$ cat src/rtl/jam_sched_if.sv
// jam_sched_if: permutation handshake, cost-table port and result outputs of jam_sched
interface jam_sched_if;
  logic perm_valid;
  logic [23:0] perm_job;
  logic perm_last;
  logic perm_ready;
  logic [2:0] W;
  logic [2:0] J;
  logic [7:0] Cost;
  logic [3:0] MatchCount;
  logic [9:0] MinCost;
  logic Valid;
  modport master(output perm_valid, perm_job, perm_last, Cost,
                 input perm_ready, W, J, MatchCount, MinCost, Valid);
  modport slave(input perm_valid, perm_job, perm_last, Cost,
                output perm_ready, W, J, MatchCount, MinCost, Valid);
endinterface

$ cat src/rtl/jam_sched.sv
// jam_sched: scores 8x8 assignment permutations, tracks the minimum cost and how many permutations hit it
module jam_sched (
  input logic CLK,
  input logic RST,
  jam_sched_if.slave bus
);
  localparam logic [1:0] IDLE = 2'd0;
  localparam logic [1:0] FETCH = 2'd1;
  localparam logic [1:0] CMP = 2'd2;
  localparam logic [1:0] DONE = 2'd3;
  logic [1:0] state;
  logic [23:0] job;
  logic last;
  logic [10:0] sum;
  logic [10:0] best;
  logic [2:0] k;
  logic [3:0] count;
  logic fresh;
  logic [10:0] eb;
  logic [3:0] ec;
  // a fresh run compares against an empty record while outputs still show the old one
  always_comb begin
    eb = fresh ? 11'h7ff : best;
    ec = fresh ? 4'd0 : count;
  end
  assign bus.perm_ready = state == IDLE;
  assign bus.W = state == FETCH ? k : 3'd0;
  assign bus.J = state == FETCH ? job[3*k +: 3] : 3'd0;
  assign bus.MatchCount = count;
  assign bus.MinCost = best[10] ? 10'h3ff : best[9:0];
  assign bus.Valid = state == DONE;
  always_ff @(posedge CLK or posedge RST) begin
    if (RST) begin
      state <= IDLE;
      job <= '0;
      last <= 1'b0;
      sum <= '0;
      k <= '0;
      best <= 11'h7ff;
      count <= '0;
      fresh <= 1'b1;
    end else begin
      case (state)
        IDLE: if (bus.perm_valid) begin
          job <= bus.perm_job;
          last <= bus.perm_last;
          sum <= '0;
          k <= '0;
          state <= FETCH;
        end
        FETCH: begin
          sum <= sum + {3'd0, bus.Cost};
          k <= k + 3'd1;
          state <= k == 3'd7 ? CMP : FETCH;
        end
        CMP: begin
          best <= sum < eb ? sum : eb;
          count <= sum < eb ? 4'd1 : sum == eb ? (ec == 4'd15 ? ec : ec + 4'd1) : ec;
          fresh <= 1'b0;
          state <= last ? DONE : IDLE;
        end
        default: begin
          fresh <= 1'b1;
          state <= IDLE;
        end
      endcase
    end
  end
endmodule

$ cat src/flat_wrapper.sv
// flat-port wrapper written by rule: the top's interface ports become plain ports
module jam_sched_flat 
  (CLK, RST, bus_perm_valid, bus_perm_job, bus_perm_last, bus_Cost, bus_perm_ready, bus_W, bus_J, bus_MatchCount, bus_MinCost, bus_Valid);
  jam_sched_if bus_i ();
  input logic CLK;
  input logic RST;
  input wire logic [$bits(bus_i.perm_valid)-1:0] bus_perm_valid;
  input wire logic [$bits(bus_i.perm_job)-1:0] bus_perm_job;
  input wire logic [$bits(bus_i.perm_last)-1:0] bus_perm_last;
  input wire logic [$bits(bus_i.Cost)-1:0] bus_Cost;
  output wire logic [$bits(bus_i.perm_ready)-1:0] bus_perm_ready;
  output wire logic [$bits(bus_i.W)-1:0] bus_W;
  output wire logic [$bits(bus_i.J)-1:0] bus_J;
  output wire logic [$bits(bus_i.MatchCount)-1:0] bus_MatchCount;
  output wire logic [$bits(bus_i.MinCost)-1:0] bus_MinCost;
  output wire logic [$bits(bus_i.Valid)-1:0] bus_Valid;
  assign bus_i.perm_valid = bus_perm_valid;
  assign bus_i.perm_job = bus_perm_job;
  assign bus_i.perm_last = bus_perm_last;
  assign bus_i.Cost = bus_Cost;
  assign bus_perm_ready = bus_i.perm_ready;
  assign bus_W = bus_i.W;
  assign bus_J = bus_i.J;
  assign bus_MatchCount = bus_i.MatchCount;
  assign bus_MinCost = bus_i.MinCost;
  assign bus_Valid = bus_i.Valid;
  jam_sched u_core (.CLK(CLK), .RST(RST), .bus(bus_i));
endmodule
$ cat config.mk
export PLATFORM = asap7
export DESIGN_NAME = jam_sched_flat
export DESIGN_NICKNAME = d
export VERILOG_FILES = /design/src/rtl/jam_sched_if.sv /design/src/rtl/jam_sched.sv /design/src/flat_wrapper.sv
export SDC_FILE = /design/constraint.sdc
export NUM_CORES = 1
export LEC_CHECK = 0
export ABC_AREA = 1
export ABC_CLOCK_PERIOD_IN_PS = 310
export BUFFER_PORTS_ARGS = -buffer_cell BUFx2_ASAP7_75t_R
export CAP_MARGIN = 20
export CORE_MARGIN = 1.2
export CORE_UTILIZATION = 45
export CORNER = BC
export DETAILED_ROUTE_END_ITERATION = 7
export PLACE_DENSITY = 0.65
export SLEW_MARGIN = 20
export SYNTH_ARGS = -nofsm -noshare
export SYNTH_HDL_FRONTEND = slang
export SYNTH_SLANG_ARGS = --single-unit
$ cat constraint.sdc
# times in ps, capacitances in fF
create_clock -name CLK -period 310 [get_ports CLK]
set_input_delay 15.5 -clock CLK [delete_from_list [all_inputs] [get_ports CLK]]
set_output_delay 15.5 -clock CLK [all_outputs]
set_load 1 [all_outputs]
$ cat asap7_excerpts/config.mk
# Excerpt of asap7/config.mk
# A value set with ?= is a default, which the design's own settings replace.
export DONT_USE_CELLS          = *x1p*_ASAP7* *xp*_ASAP7*
export DONT_USE_CELLS          += SDF* ICG*
export IO_PLACER_H             ?= M4
export IO_PLACER_V             ?= M5
export MIN_ROUTING_LAYER       ?= M2
export MIN_CLK_ROUTING_LAYER   ?= M4
export MAX_ROUTING_LAYER       ?= M7
$ cat asap7_excerpts/tech.lef
# Excerpt of asap7/lef/asap7_tech_1x_201209.lef
LAYER M2
  TYPE ROUTING ;
  DIRECTION HORIZONTAL ;
  WIDTH 0.018 ;
  PITCH 0.045 0.036 ;
END M2
LAYER M3
  TYPE ROUTING ;
  DIRECTION VERTICAL ;
  PITCH 0.036 ;
  WIDTH 0.018 ;
END M3
LAYER M4
  TYPE ROUTING ;
  DIRECTION HORIZONTAL ;
  PITCH 0.048 ;
  WIDTH 0.024 ;
END M4
LAYER M5
  TYPE ROUTING ;
  DIRECTION VERTICAL ;
  PITCH 0.048 ;
  WIDTH 0.024 ;
END M5
LAYER M6
  TYPE ROUTING ;
  DIRECTION HORIZONTAL ;
  PITCH 0.064 ;
  WIDTH 0.032 ;
END M6
LAYER M7
  TYPE ROUTING ;
  DIRECTION VERTICAL ;
  PITCH 0.064 ;
  WIDTH 0.032 ;
  TYPE ROUTING ;
  DIRECTION VERTICAL ;
END M7
# Excerpt of asap7/lef/asap7sc7p5t_28_R_1x_220121a.lef
SITE asap7sc7p5t
  CLASS CORE ;
  SIZE 0.054 BY 0.270 ;
END asap7sc7p5t
$ cat asap7_excerpts/setRC.tcl
# Excerpt of asap7/setRC.tcl
# Resistance in kohm and capacitance in fF, per um of wire. Final timing uses extracted values instead.
set_layer_rc -layer M2 -resistance 4.62311E-02 -capacitance 1.84542E-01
set_layer_rc -layer M3 -resistance 3.63251E-02 -capacitance 1.53955E-01
set_layer_rc -layer M4 -resistance 2.03083E-02 -capacitance 1.89434E-01
set_layer_rc -layer M5 -resistance 1.93005E-02 -capacitance 1.71593E-01
set_layer_rc -layer M6 -resistance 1.18619E-02 -capacitance 1.76146E-01
set_layer_rc -layer M7 -resistance 1.25311E-02 -capacitance 1.47030E-01
set_wire_rc -signal -resistance 3.23151E-02 -capacitance 1.73323E-01
set_wire_rc -clock -resistance 5.13971E-02 -capacitance 1.44549E-01
$ cat asap7_excerpts/cells.lib
/* Excerpt of the cell library that the flow read, with its values unchanged. It holds, for a
   selection of cell families, the type with the most total area after synthesis. Some cells of the
   worst setup path after layout are included. Some of that path's arcs have their delay table, with
   only the index points near the path's slews and loads. Of an arc's conditions, only those that
   set its delay on the path are kept. Further tables are examples, with their first few index
   points only. Units and nominal conditions, the same in each file, are given once. Everything else
   is left out. */
/* asap7/lib/NLDM/asap7sc7p5t_AO_RVT_FF_nldm_211120.lib.gz */
library (asap7sc7p5t_AO_RVT_FF_nldm_211120) {
  delay_model : table_lookup;
  capacitive_load_unit (1,ff);
  leakage_power_unit : "1pW";
  time_unit : "1ps";
  voltage_unit : "1V";
  nom_temperature : 0;
  nom_voltage : 0.77;
  operating_conditions (PVT_0P77V_0C) {
    process : 1;
    temperature : 0;
    voltage : 0.77;
  }
  lu_table_template (delay_template_7x7_x1) {
    variable_1 : input_net_transition;
    variable_2 : total_output_net_capacitance;
  }
  cell (AO32x1_ASAP7_75t_R) {
    area : 0.11664;
    pin (Y) {
      direction : output;
      function : "(A1 * A2 * A3) + (B1 * B2)";
      timing () {
        related_pin : "B1";
        timing_sense : positive_unate;
        timing_type : combinational;
        when : "(A1 * A2 * !A3 * B2)";
        cell_fall (delay_template_7x7_x1) {
          index_1 ("10, 20, 40");
          index_2 ("0.72, 1.44");
          values ( \
            "21.7358, 24.1981", \
            "24.8288, 27.2882", \
            "30.4874, 32.9445" \
          );
        }
      }
    }
    pin (A1) {
      direction : input;
      capacitance : 0.555933;
    }
    pin (A2) {
      direction : input;
      capacitance : 0.469737;
    }
    pin (A3) {
      direction : input;
      capacitance : 0.517448;
    }
    pin (B1) {
      direction : input;
      capacitance : 0.485909;
    }
    pin (B2) {
      direction : input;
      capacitance : 0.443089;
    }
  }
}
/* asap7/lib/NLDM/asap7sc7p5t_INVBUF_RVT_FF_nldm_220122.lib.gz */
library (asap7sc7p5t_INVBUF_RVT_FF_nldm_211120) {
  lu_table_template (delay_template_7x7_x1) {
    variable_1 : input_net_transition;
    variable_2 : total_output_net_capacitance;
  }
  cell (BUFx2_ASAP7_75t_R) {
    area : 0.0729;
    pin (Y) {
      direction : output;
      function : "A";
      timing () {
        related_pin : "A";
        timing_sense : positive_unate;
        timing_type : combinational;
        cell_fall (delay_template_7x7_x1) {
          index_1 ("5, 10, 20");
          index_2 ("1.44, 2.88");
          values ( \
            "13.3951, 15.6055", \
            "15.033, 17.2451", \
            "18.1586, 20.3794" \
          );
        }
      }
    }
    pin (A) {
      direction : input;
      capacitance : 0.577042;
    }
  }
  cell (BUFx3_ASAP7_75t_R) {
    area : 0.08748;
    pin (Y) {
      direction : output;
      function : "A";
      timing () {
        related_pin : "A";
        timing_sense : positive_unate;
        timing_type : combinational;
        cell_fall (delay_template_7x7_x1) {
          index_1 ("5, 10, 20, 40");
          index_2 ("11.52, 23.04, 46.08");
          values ( \
            "21.2998, 30.376, 48.2728", \
            "22.91, 31.9999, 49.9048", \
            "26.0084, 35.091, 52.977", \
            "30.9357, 40.0614, 57.9568" \
          );
        }
      }
    }
    pin (A) {
      direction : input;
      capacitance : 0.693513;
    }
  }
  cell (INVx1_ASAP7_75t_R) {
    area : 0.04374;
    pin (Y) {
      direction : output;
      function : "!A";
      timing () {
        related_pin : "A";
        timing_sense : negative_unate;
        timing_type : combinational;
        cell_rise (delay_template_7x7_x1) {
          index_1 ("20, 40, 80");
          index_2 ("5.76, 11.52, 23.04");
          values ( \
            "23.6779, 38.7117, 68.7532", \
            "30.6086, 45.8807, 76.0423", \
            "41.2033, 59.6935, 89.9615" \
          );
        }
      }
    }
    pin (A) {
      direction : input;
      capacitance : 0.683716;
    }
  }
}
/* asap7/lib/NLDM/asap7sc7p5t_OA_RVT_FF_nldm_211120.lib.gz */
library (asap7sc7p5t_OA_RVT_FF_nldm_211120) {
  cell (OAI21x1_ASAP7_75t_R) {
    area : 0.11664;
    leakage_power () {
      value : 91.5746;
    }
    pin (Y) {
      direction : output;
      function : "(!A1 * !A2) + (!B)";
    }
    pin (A1) {
      direction : input;
      capacitance : 1.23921;
    }
    pin (A2) {
      direction : input;
      capacitance : 1.07892;
    }
    pin (B) {
      direction : input;
      capacitance : 1.37889;
    }
  }
}
/* asap7/lib/NLDM/asap7sc7p5t_SIMPLE_RVT_FF_nldm_211120.lib.gz */
library (asap7sc7p5t_SIMPLE_RVT_FF_nldm_250407) {
  lu_table_template (delay_template_7x7) {
    variable_1 : input_net_transition;
    variable_2 : total_output_net_capacitance;
  }
  power_lut_template (power_template_7x7) {
    variable_1 : input_transition_time;
    variable_2 : total_output_net_capacitance;
  }
  cell (NAND2x1_ASAP7_75t_R) {
    area : 0.08748;
    cell_leakage_power : 73.0228;
    leakage_power () {
      value : 73.0228;
    }
    pin (Y) {
      direction : output;
      function : "(!A) + (!B)";
      timing () {
        related_pin : "B";
        timing_sense : negative_unate;
        timing_type : combinational;
        cell_fall (delay_template_7x7) {
          index_1 ("80, 160, 320");
          index_2 ("0.72, 1.44, 2.88");
          values ( \
            "10.4924, 14.7092, 21.5665", \
            "11.2839, 16.9624, 26.0131", \
            "10.0819, 17.6799, 29.8127" \
          );
        }
      }
      internal_power () {
        related_pin : "B";
        rise_power (power_template_7x7) {
          index_1 ("5, 10, 20");
          index_2 ("0.72, 1.44, 2.88");
          values ( \
            "0.258992, 0.283162, 0.305277", \
            "0.236216, 0.257186, 0.281577", \
            "0.228164, 0.240709, 0.257539" \
          );
        }
      }
    }
    pin (A) {
      direction : input;
      capacitance : 1.07898;
    }
    pin (B) {
      direction : input;
      capacitance : 1.08055;
    }
  }
}
/* asap7/lib/NLDM/asap7sc7p5t_SEQ_RVT_FF_nldm_220123.lib */
library (asap7sc7p5t_SEQ_RVT_FF_nldm_220123) {
  lu_table_template (delay_template_7x7) {
    variable_1 : input_net_transition;
    variable_2 : total_output_net_capacitance;
  }
  power_lut_template (passive_power_template_7x1) {
    variable_1 : input_transition_time;
  }
  cell (DFFASRHQNx1_ASAP7_75t_R) {
    area : 0.37908;
    leakage_power () {
      value : 190.671;
    }
    pin (QN) {
      direction : output;
      function : "IQN";
      timing () {
        related_pin : "CLK";
        timing_sense : non_unate;
        timing_type : rising_edge;
        cell_fall (delay_template_7x7) {
          index_1 ("5, 10, 20, 40");
          index_2 ("0.72, 1.44");
          values ( \
            "36.5224, 40.4407", \
            "38.0546, 41.9779", \
            "40.8568, 44.7739", \
            "45.0069, 48.9207" \
          );
        }
      }
    }
    pin (CLK) {
      direction : input;
      capacitance : 0.503152;
      internal_power () {
        when : "(!D * !RESETN * !SETN * !QN)";
        rise_power (passive_power_template_7x1) {
          index_1 ("5, 10");
          values ( \
            "0.3345, 0.32966" \
          );
        }
      }
    }
    pin (D) {
      direction : input;
      capacitance : 0.623429;
    }
    pin (RESETN) {
      direction : input;
      capacitance : 0.802909;
    }
    pin (SETN) {
      direction : input;
      capacitance : 1.16446;
    }
    ff (IQN,IQNN) {
      clear : "!SETN";
      clocked_on : "CLK";
      next_state : "!D";
      preset : "!RESETN";
    }
  }
}
# Yosys cells after proc, flatten, opt, wreduce, memory -nomap -nowiden

Index checks and enable logic that the tools add are counted.

Add/subtract/negate cells: 3
$mul: 1
Order comparisons: 1
Eq/ne operators: 7
Shifts and indexed selects: 1
Multiplexer cells: 18
Reduce and logical (&&, ||, !) cells: 5

Operators with widths:

| cell                  | number |
|---|---|
| $mux W11              | 3 |
| $shiftx A24 B6 Y3     | 1 |
| $pmux W11 S2          | 1 |
| $mux W4               | 4 |
| $add A11 B8 Y11       | 1 |
| $eq A11 B11 Y1        | 1 |
| $lt A11 B11 Y1        | 1 |
| $mux W10              | 1 |
| $mux W3               | 3 |
| $mux W2               | 3 |
| $pmux W2 S3           | 1 |
| $pmux W3 S2           | 1 |
| $mul A2 B3 Y5 const A | 1 |
| $add A4 B1 Y4 const B | 1 |
| $eq A2 B2 Y1 const B  | 2 |
| $eq A4 B4 Y1 const B  | 1 |
| $reduce_and A2 Y1     | 2 |
| $add A3 B1 Y3 const B | 1 |
| $eq A3 B3 Y1 const B  | 1 |
| $eq A2 B1 Y1 const B  | 1 |
| $logic_not A2 Y1      | 1 |
| $ne A2 B2 Y1 const B  | 1 |
| $pmux W1 S2           | 1 |
| $reduce_bool A2 Y1    | 1 |
| $reduce_or A2 Y1      | 1 |

Bits in registers: 57
Bits of input ports: 36
Output and inout port bits: 22
Logic and storage cells: 44

# Logic depth before layout (Yosys ltp)

Word-level depth: 5
Depth in mapped cells: 12
Mapped depth without buffers: 10

# Worst setup path before layout

OpenSTA, ideal clock, no wires.

Path kind: register to register
Start: reg u_core.fresh
End: reg u_core.best[9]
Arrival time: 200.0 ps
Slack: 94.8 ps
Stages on the path, launching flop included: 13
Period minus slack after synthesis: 215.2 ps
Cell sequence: DFFASRHQNx1 BUFx6f NAND2x1 XOR2x2 NOR2x2 NAND2x2 INVx2 NAND2x2 INVx2 AOI21x1 BUFx6f OAI21x1 OAI21x1

Word-level cells in the longest chain between the ends: 3

Ends and longest elaborated chain:

| what                   | RTL line        | text |
|---|---|---|
| start, declared        | jam_sched.sv:18 | `logic fresh;` |
| start signal, assigned | jam_sched.sv:41 | `fresh <= 1'b1;` |
| start signal, assigned | jam_sched.sv:59 | `fresh <= 1'b0;` |
| start signal, assigned | jam_sched.sv:63 | `fresh <= 1'b1;` |
| $mux W11 *             | jam_sched.sv:23 | `eb = fresh ? 11'h7ff : best;` |
| $lt A11 B11 Y1         | jam_sched.sv:57 | `best <= sum < eb ? sum : eb;` |
| $mux W11 *             | jam_sched.sv:57 |  |
| end signal, assigned   | jam_sched.sv:57 |  |
| end, declared          | jam_sched.sv:15 | `logic [10:0] best;` |

Every way passes the cells marked *; elsewhere a longest branch is shown, timed or not.
A chain may end at the register's enable or synchronous reset.

# Worst setup path after layout

Start: reg u_core.k[0]
End: out bus_J[0]

Word-level cells in the longest chain between the ends: 3

Ends and longest elaborated chain:

| what                   | RTL line           | text |
|---|---|---|
| start, declared        | jam_sched.sv:16    | `logic [2:0] k;` |
| start signal, assigned | jam_sched.sv:53    | `k <= k + 3'd1;` |
| $mul A2 B3 Y5          | jam_sched.sv:28    | `assign bus.J = state == FETCH ? job[3*k +: 3] : 3'd0;` |
| $shiftx A24 B6 Y3      | jam_sched.sv:28    |  |
| $mux W3                | jam_sched.sv:28    |  |
| end, declared          | flat_wrapper.sv:13 | `output wire logic [$bits(bus_i.J)-1:0] bus_J;` |

No other way between the ends.

# Cells and area after synthesis, for the excerpt's cell types

Instances and area:

| library cell     | number | total area (sq um) |
|---|---|---|
| DFFASRHQNx1      | 57     | 21.608 |
| NAND2x1          | 92     | 8.048 |
| OAI21x1          | 40     | 4.666 |
| INVx1            | 51     | 2.231 |
| BUFx2            | 17     | 1.239 |
| AO32x1           | 10     | 1.166 |
| BUFx3            | 2      | 0.175 |
| other types (23) | 187    | 21.272 |
| total            | 456    | 60.405 |

# Cell delays on the worst setup path of the routed design

Loads are pin plus wire capacitance. Wire resistance can move a delay away from a plain table lookup.

Path kind: register to output
Clock arrival at the launching flip-flop: 46.2 ps

Arc by arc:

| library cell | timing arc | transitions  | input wire delay (ps) | input transition (ps) | load (fF) | arc delay (ps) |
|---|---|---|---|---|---|---|
| DFFASRHQNx1  | CLK to QN  | rise to fall | 0.0                   | 16.1                  | 0.72      | 39.8 |
| BUFx3        | A to Y     | fall to fall | 0.1                   | 14.1                  | 18.39     | 26.6 |
| INVx1        | A to Y     | fall to rise | 4.6                   | 39.8                  | 17.58     | 60.9 |
| NAND2x1      | B to Y     | rise to fall | 1.3                   | 113.0                 | 0.82      | 11.5 |
| AO32x1       | B1 to Y    | fall to fall | 0.1                   | 20.8                  | 0.90      | 25.7 |
| AO22x1       | B1 to Y    | fall to fall | 0.1                   | 10.3                  | 0.79      | 19.6 |
| BUFx2        | A to Y     | fall to fall | 0.1                   | 8.4                   | 1.31      | 14.3 |

Arrival time: 250.8 ps
Data required time: 294.5 ps
Slack: 43.7 ps

==> metrics.md <==
| Metric | Value |
|---|---|
| Status | finished clean |
| Reg clk slew, reported paths | 16 ps |
| Dpl ws | 43.2 ps |
| Worst setup margin | 43.7 ps |
| Initial cell density of the core | 0.463 |
| # IOs | 58 |
| Max_slew headroom | 0.587 |
| Worst-path cell chain | BUFx3, INVx1, NAND2x1, AO32x1, AO22x1, BUFx2 |
| Share of layout cells above drive strength 1 | 0.344 |
| Port bufs | 57 |
| Largest net degree at the start of global routing | 34 |
| CP startpoint | u_core.k[0] |
| Synth cell types | 30 |
| Power Total | 2.17 mW |
| Final nets | 660 |
| Tcrit/Tclk final | 0.859 |
| Total GRT Usage | 0.0804 |
| Synthesis warning total | 1 |
| Post-DRT Antenna Nets | 0 |
| Yosys top cell area share | 0.358 |
| Dpl hpwl | 911 µm |
| Worst Path Max Fanout | 15 |
| CP arrival | 251 ps |
| Slowest stage delay, CP | 61 ps |
| Number of gates resized after cts | 0 |
| Fin. Hold Viols | 0 |
| Sink Count | 57 |
| Cell count after synthesis | 456 |
| Die height | 14.0 µm |
| Via density | 6.31 |
| Via count of the first global-routing pass | 4279 |
| Pre-antenna DRT Iters | 4 |
| Dpl cells | 640 |
| CTS tree | done |
| Required @ worst endpoint | 295 ps |
| Min Tclk post-route | 266 ps |
| Pint | 1.17 mW |
| Syn avg cell area | 0.132 µm² |
| Maxcap violations | 0 |
| Postcts setup bufs | 0 |
| Worst min path class | in2reg |
| Sw Pwr | 0.994 mW |
| Crit path kind | reg2out |
| Bufs on Longest Clock Path | 2 |
| Die area | 196 µm² |
| Wire per inst | 1.73 µm |
| Leakage Power | 38.5 nW |
| R2R setup slack | 48 ps |
| Setup violators final | 0 |
| Net Sw Frac | 0.459 |
| Max H-tree Level | 3 |
| # hold bufs at CTS | 55 |
| Worst r2r src | u_core.fresh |
| Worst-margin pin slew | 132 ps |
| Horiz. Die Dim | 14.0 µm |
| PwrDens | 29300 nW/µm² |
| Worst reg2reg endpoint | u_core.bus.MatchCount[0] |
| Post-route setup TNS | 0 ps |
| Critical hold path startpoint | bus_Cost[7] |
| Critical Path Source Type | flip-flop |
| Ys flop type | DFFASRHQNx1 |
| Routed WL | 1230 µm |
| Root Driver | BUFx4 |
| FILL cells | 720 |
| First-pass GRT wire length | 2010 µm |
| Core Region | 130 µm² |
| FP Rows | 42 |
| R2R cell count | 11 |
| Final Non-Filler Cells | 712 |
| Clock skew | 2.82 ps |
| ANT cells | 0 |
| Fmax | 3.76 GHz |
| RSZ-0062 raised after global routing | false |
| Final RePlAce weighted congestion | 0.541 |
| Slowest CP cell | INVx1 |
| Synth area leaders | DFFASRHQNx1 36%, NAND2x1 13%, OAI21x1 7.7% |
| GR Overflow Total | 0 |
| Netlist Area Pre-Place | 60.4 µm² |
| Cts bufs inserted | 9 |
| Sequential Power Share | 0.276 |
| Detailed-route DRC error count | 0 |
| Sequential area share after synthesis | 0.358 |
| Synthesis-to-layout area growth | 22.5% |
| DR iter-0 viols | 121 |
| Endpoint class of the critical path | output pin |
| Clock share of power | 0.100 |
| Cell taking the most area after synthesis | DFFASRHQNx1 |
| Worst-Skew Late Latency | 46 ps |
| Final Max Tran Viols | 0 |
| Seq cells post-synth | 57 |
| Logic gate share of total power | 0.624 |
| Fraction of registers with async set/reset | 1.00 |
| Worst Setup EP | bus_J[0] |
| Maximum VDD drop | 7190 µV |
| DR vias | 4492 |
[stage by stage]
stage          hold WS [ps]  utilization  cell area (µm²)
2_1_floorplan          20.4            -             62.9
3_5_place_dp           31.9        0.523             68.2
4_1_cts                3.79        0.566             73.9
3_3_place_gp           31.8        0.523             68.2
5_1_grt                3.69        0.567             74.0
6_report               5.22        0.567             74.0
[cells in the mapped netlist (9+ instances only)]
master       number
AO21x1           27
INVx1            51
AOI21x1          20
NOR3x1           13
BUFx2            17
XOR2x2           12
AND2x2            9
NOR2x1           24
AND3x1            9
DFFASRHQNx1      57
OAI21x1          40
AO32x1           10
OA21x2           32
NAND2x1          92
[layout by cell type, fill, tap and decap left out, drive strengths merged, types with 3 or more instances in the layout]
cell type / n
XOR2: 12
INV: 57
AO22: 3
AO32: 10
AND3: 9
AOI21: 20
DFFASRHQN: 57
AO21: 27
NAND3: 5
TIEHI: 57
NAND2: 97
OAI22: 3
BUF: 136
NOR2: 26
OAI21: 40
AND2: 9
MAJ: 3
XNOR2: 4
OA21: 32
OR2: 5
NOR3: 13
[worst max-delay path: cells and delay by family, from the launching register on]
kind | cells | cell delay (ps)
AOI/OAI and AO/OA | 2 | 45
and+or+nand+nor | 1 | 11
DFF | 1 | 40
buffers and inverters | 3 | 102
[power by group through the flow]
stage	Combinational (mW)	Clock, mW	Sequential (mW)
finish	1.35	0.217	0.597
global route	1.42	0.228	0.606
CTS	1.36	0.220	0.597
detailed placement	1.34	0	0.603
global placement	1.32	0	0.602
floorplan	1.21	0	0.572
[area by class of cell]
type	count	area (µm²)	share of cell area
sequential	57	21.6	0.292
timing repair buffer	124	9.33	0.126
multi-input combinational	321	34.1	0.461
tie	57	2.49	0.0337
tap	84	2.45	0.0331
clock buffer	12	1.30	0.0175
clock inverter	4	0.321	0.00433
inverter	53	2.36	0.0319
[flip-flops by register name, indices dropped and copies added, names as in the netlist]
name,cells
u_core.best,11
u_core.bus.MatchCount,4
u_core.fresh,1
u_core.job,24
u_core.k,3
u_core.last,1
u_core.state,2
u_core.sum,11
[worst min-delay path by stage]
stage	endpoint	depth (start not counted)	slack [ps]
finish	u_core.sum[7]	4	5
floorplan	u_core.job[6]	1	20
global placement	u_core.job[8]	2	32
CTS	u_core.job[23]	4	4
global route	u_core.job[23]	4	4
detailed placement	u_core.job[0]	2	32
[routing by layer]
layer	up-vias	track usage	wire, µm
M5	0	0.0306	53
M7	-	0	0
M6	0	0	0
M3	209	0.168	630
M1	1763	-	-
M4	50	0.0185	80
M2	2470	0.174	467
[cells by family after synthesis]
logic type	share of synthesized area
fa+ha+maj	0.00990
compound gates	0.247
other cells	0.000724
simple gates	0.266
buf+inv	0.0763
flops	0.358
xor+xnor	0.0425
Power figures use the tool's default switching activity.
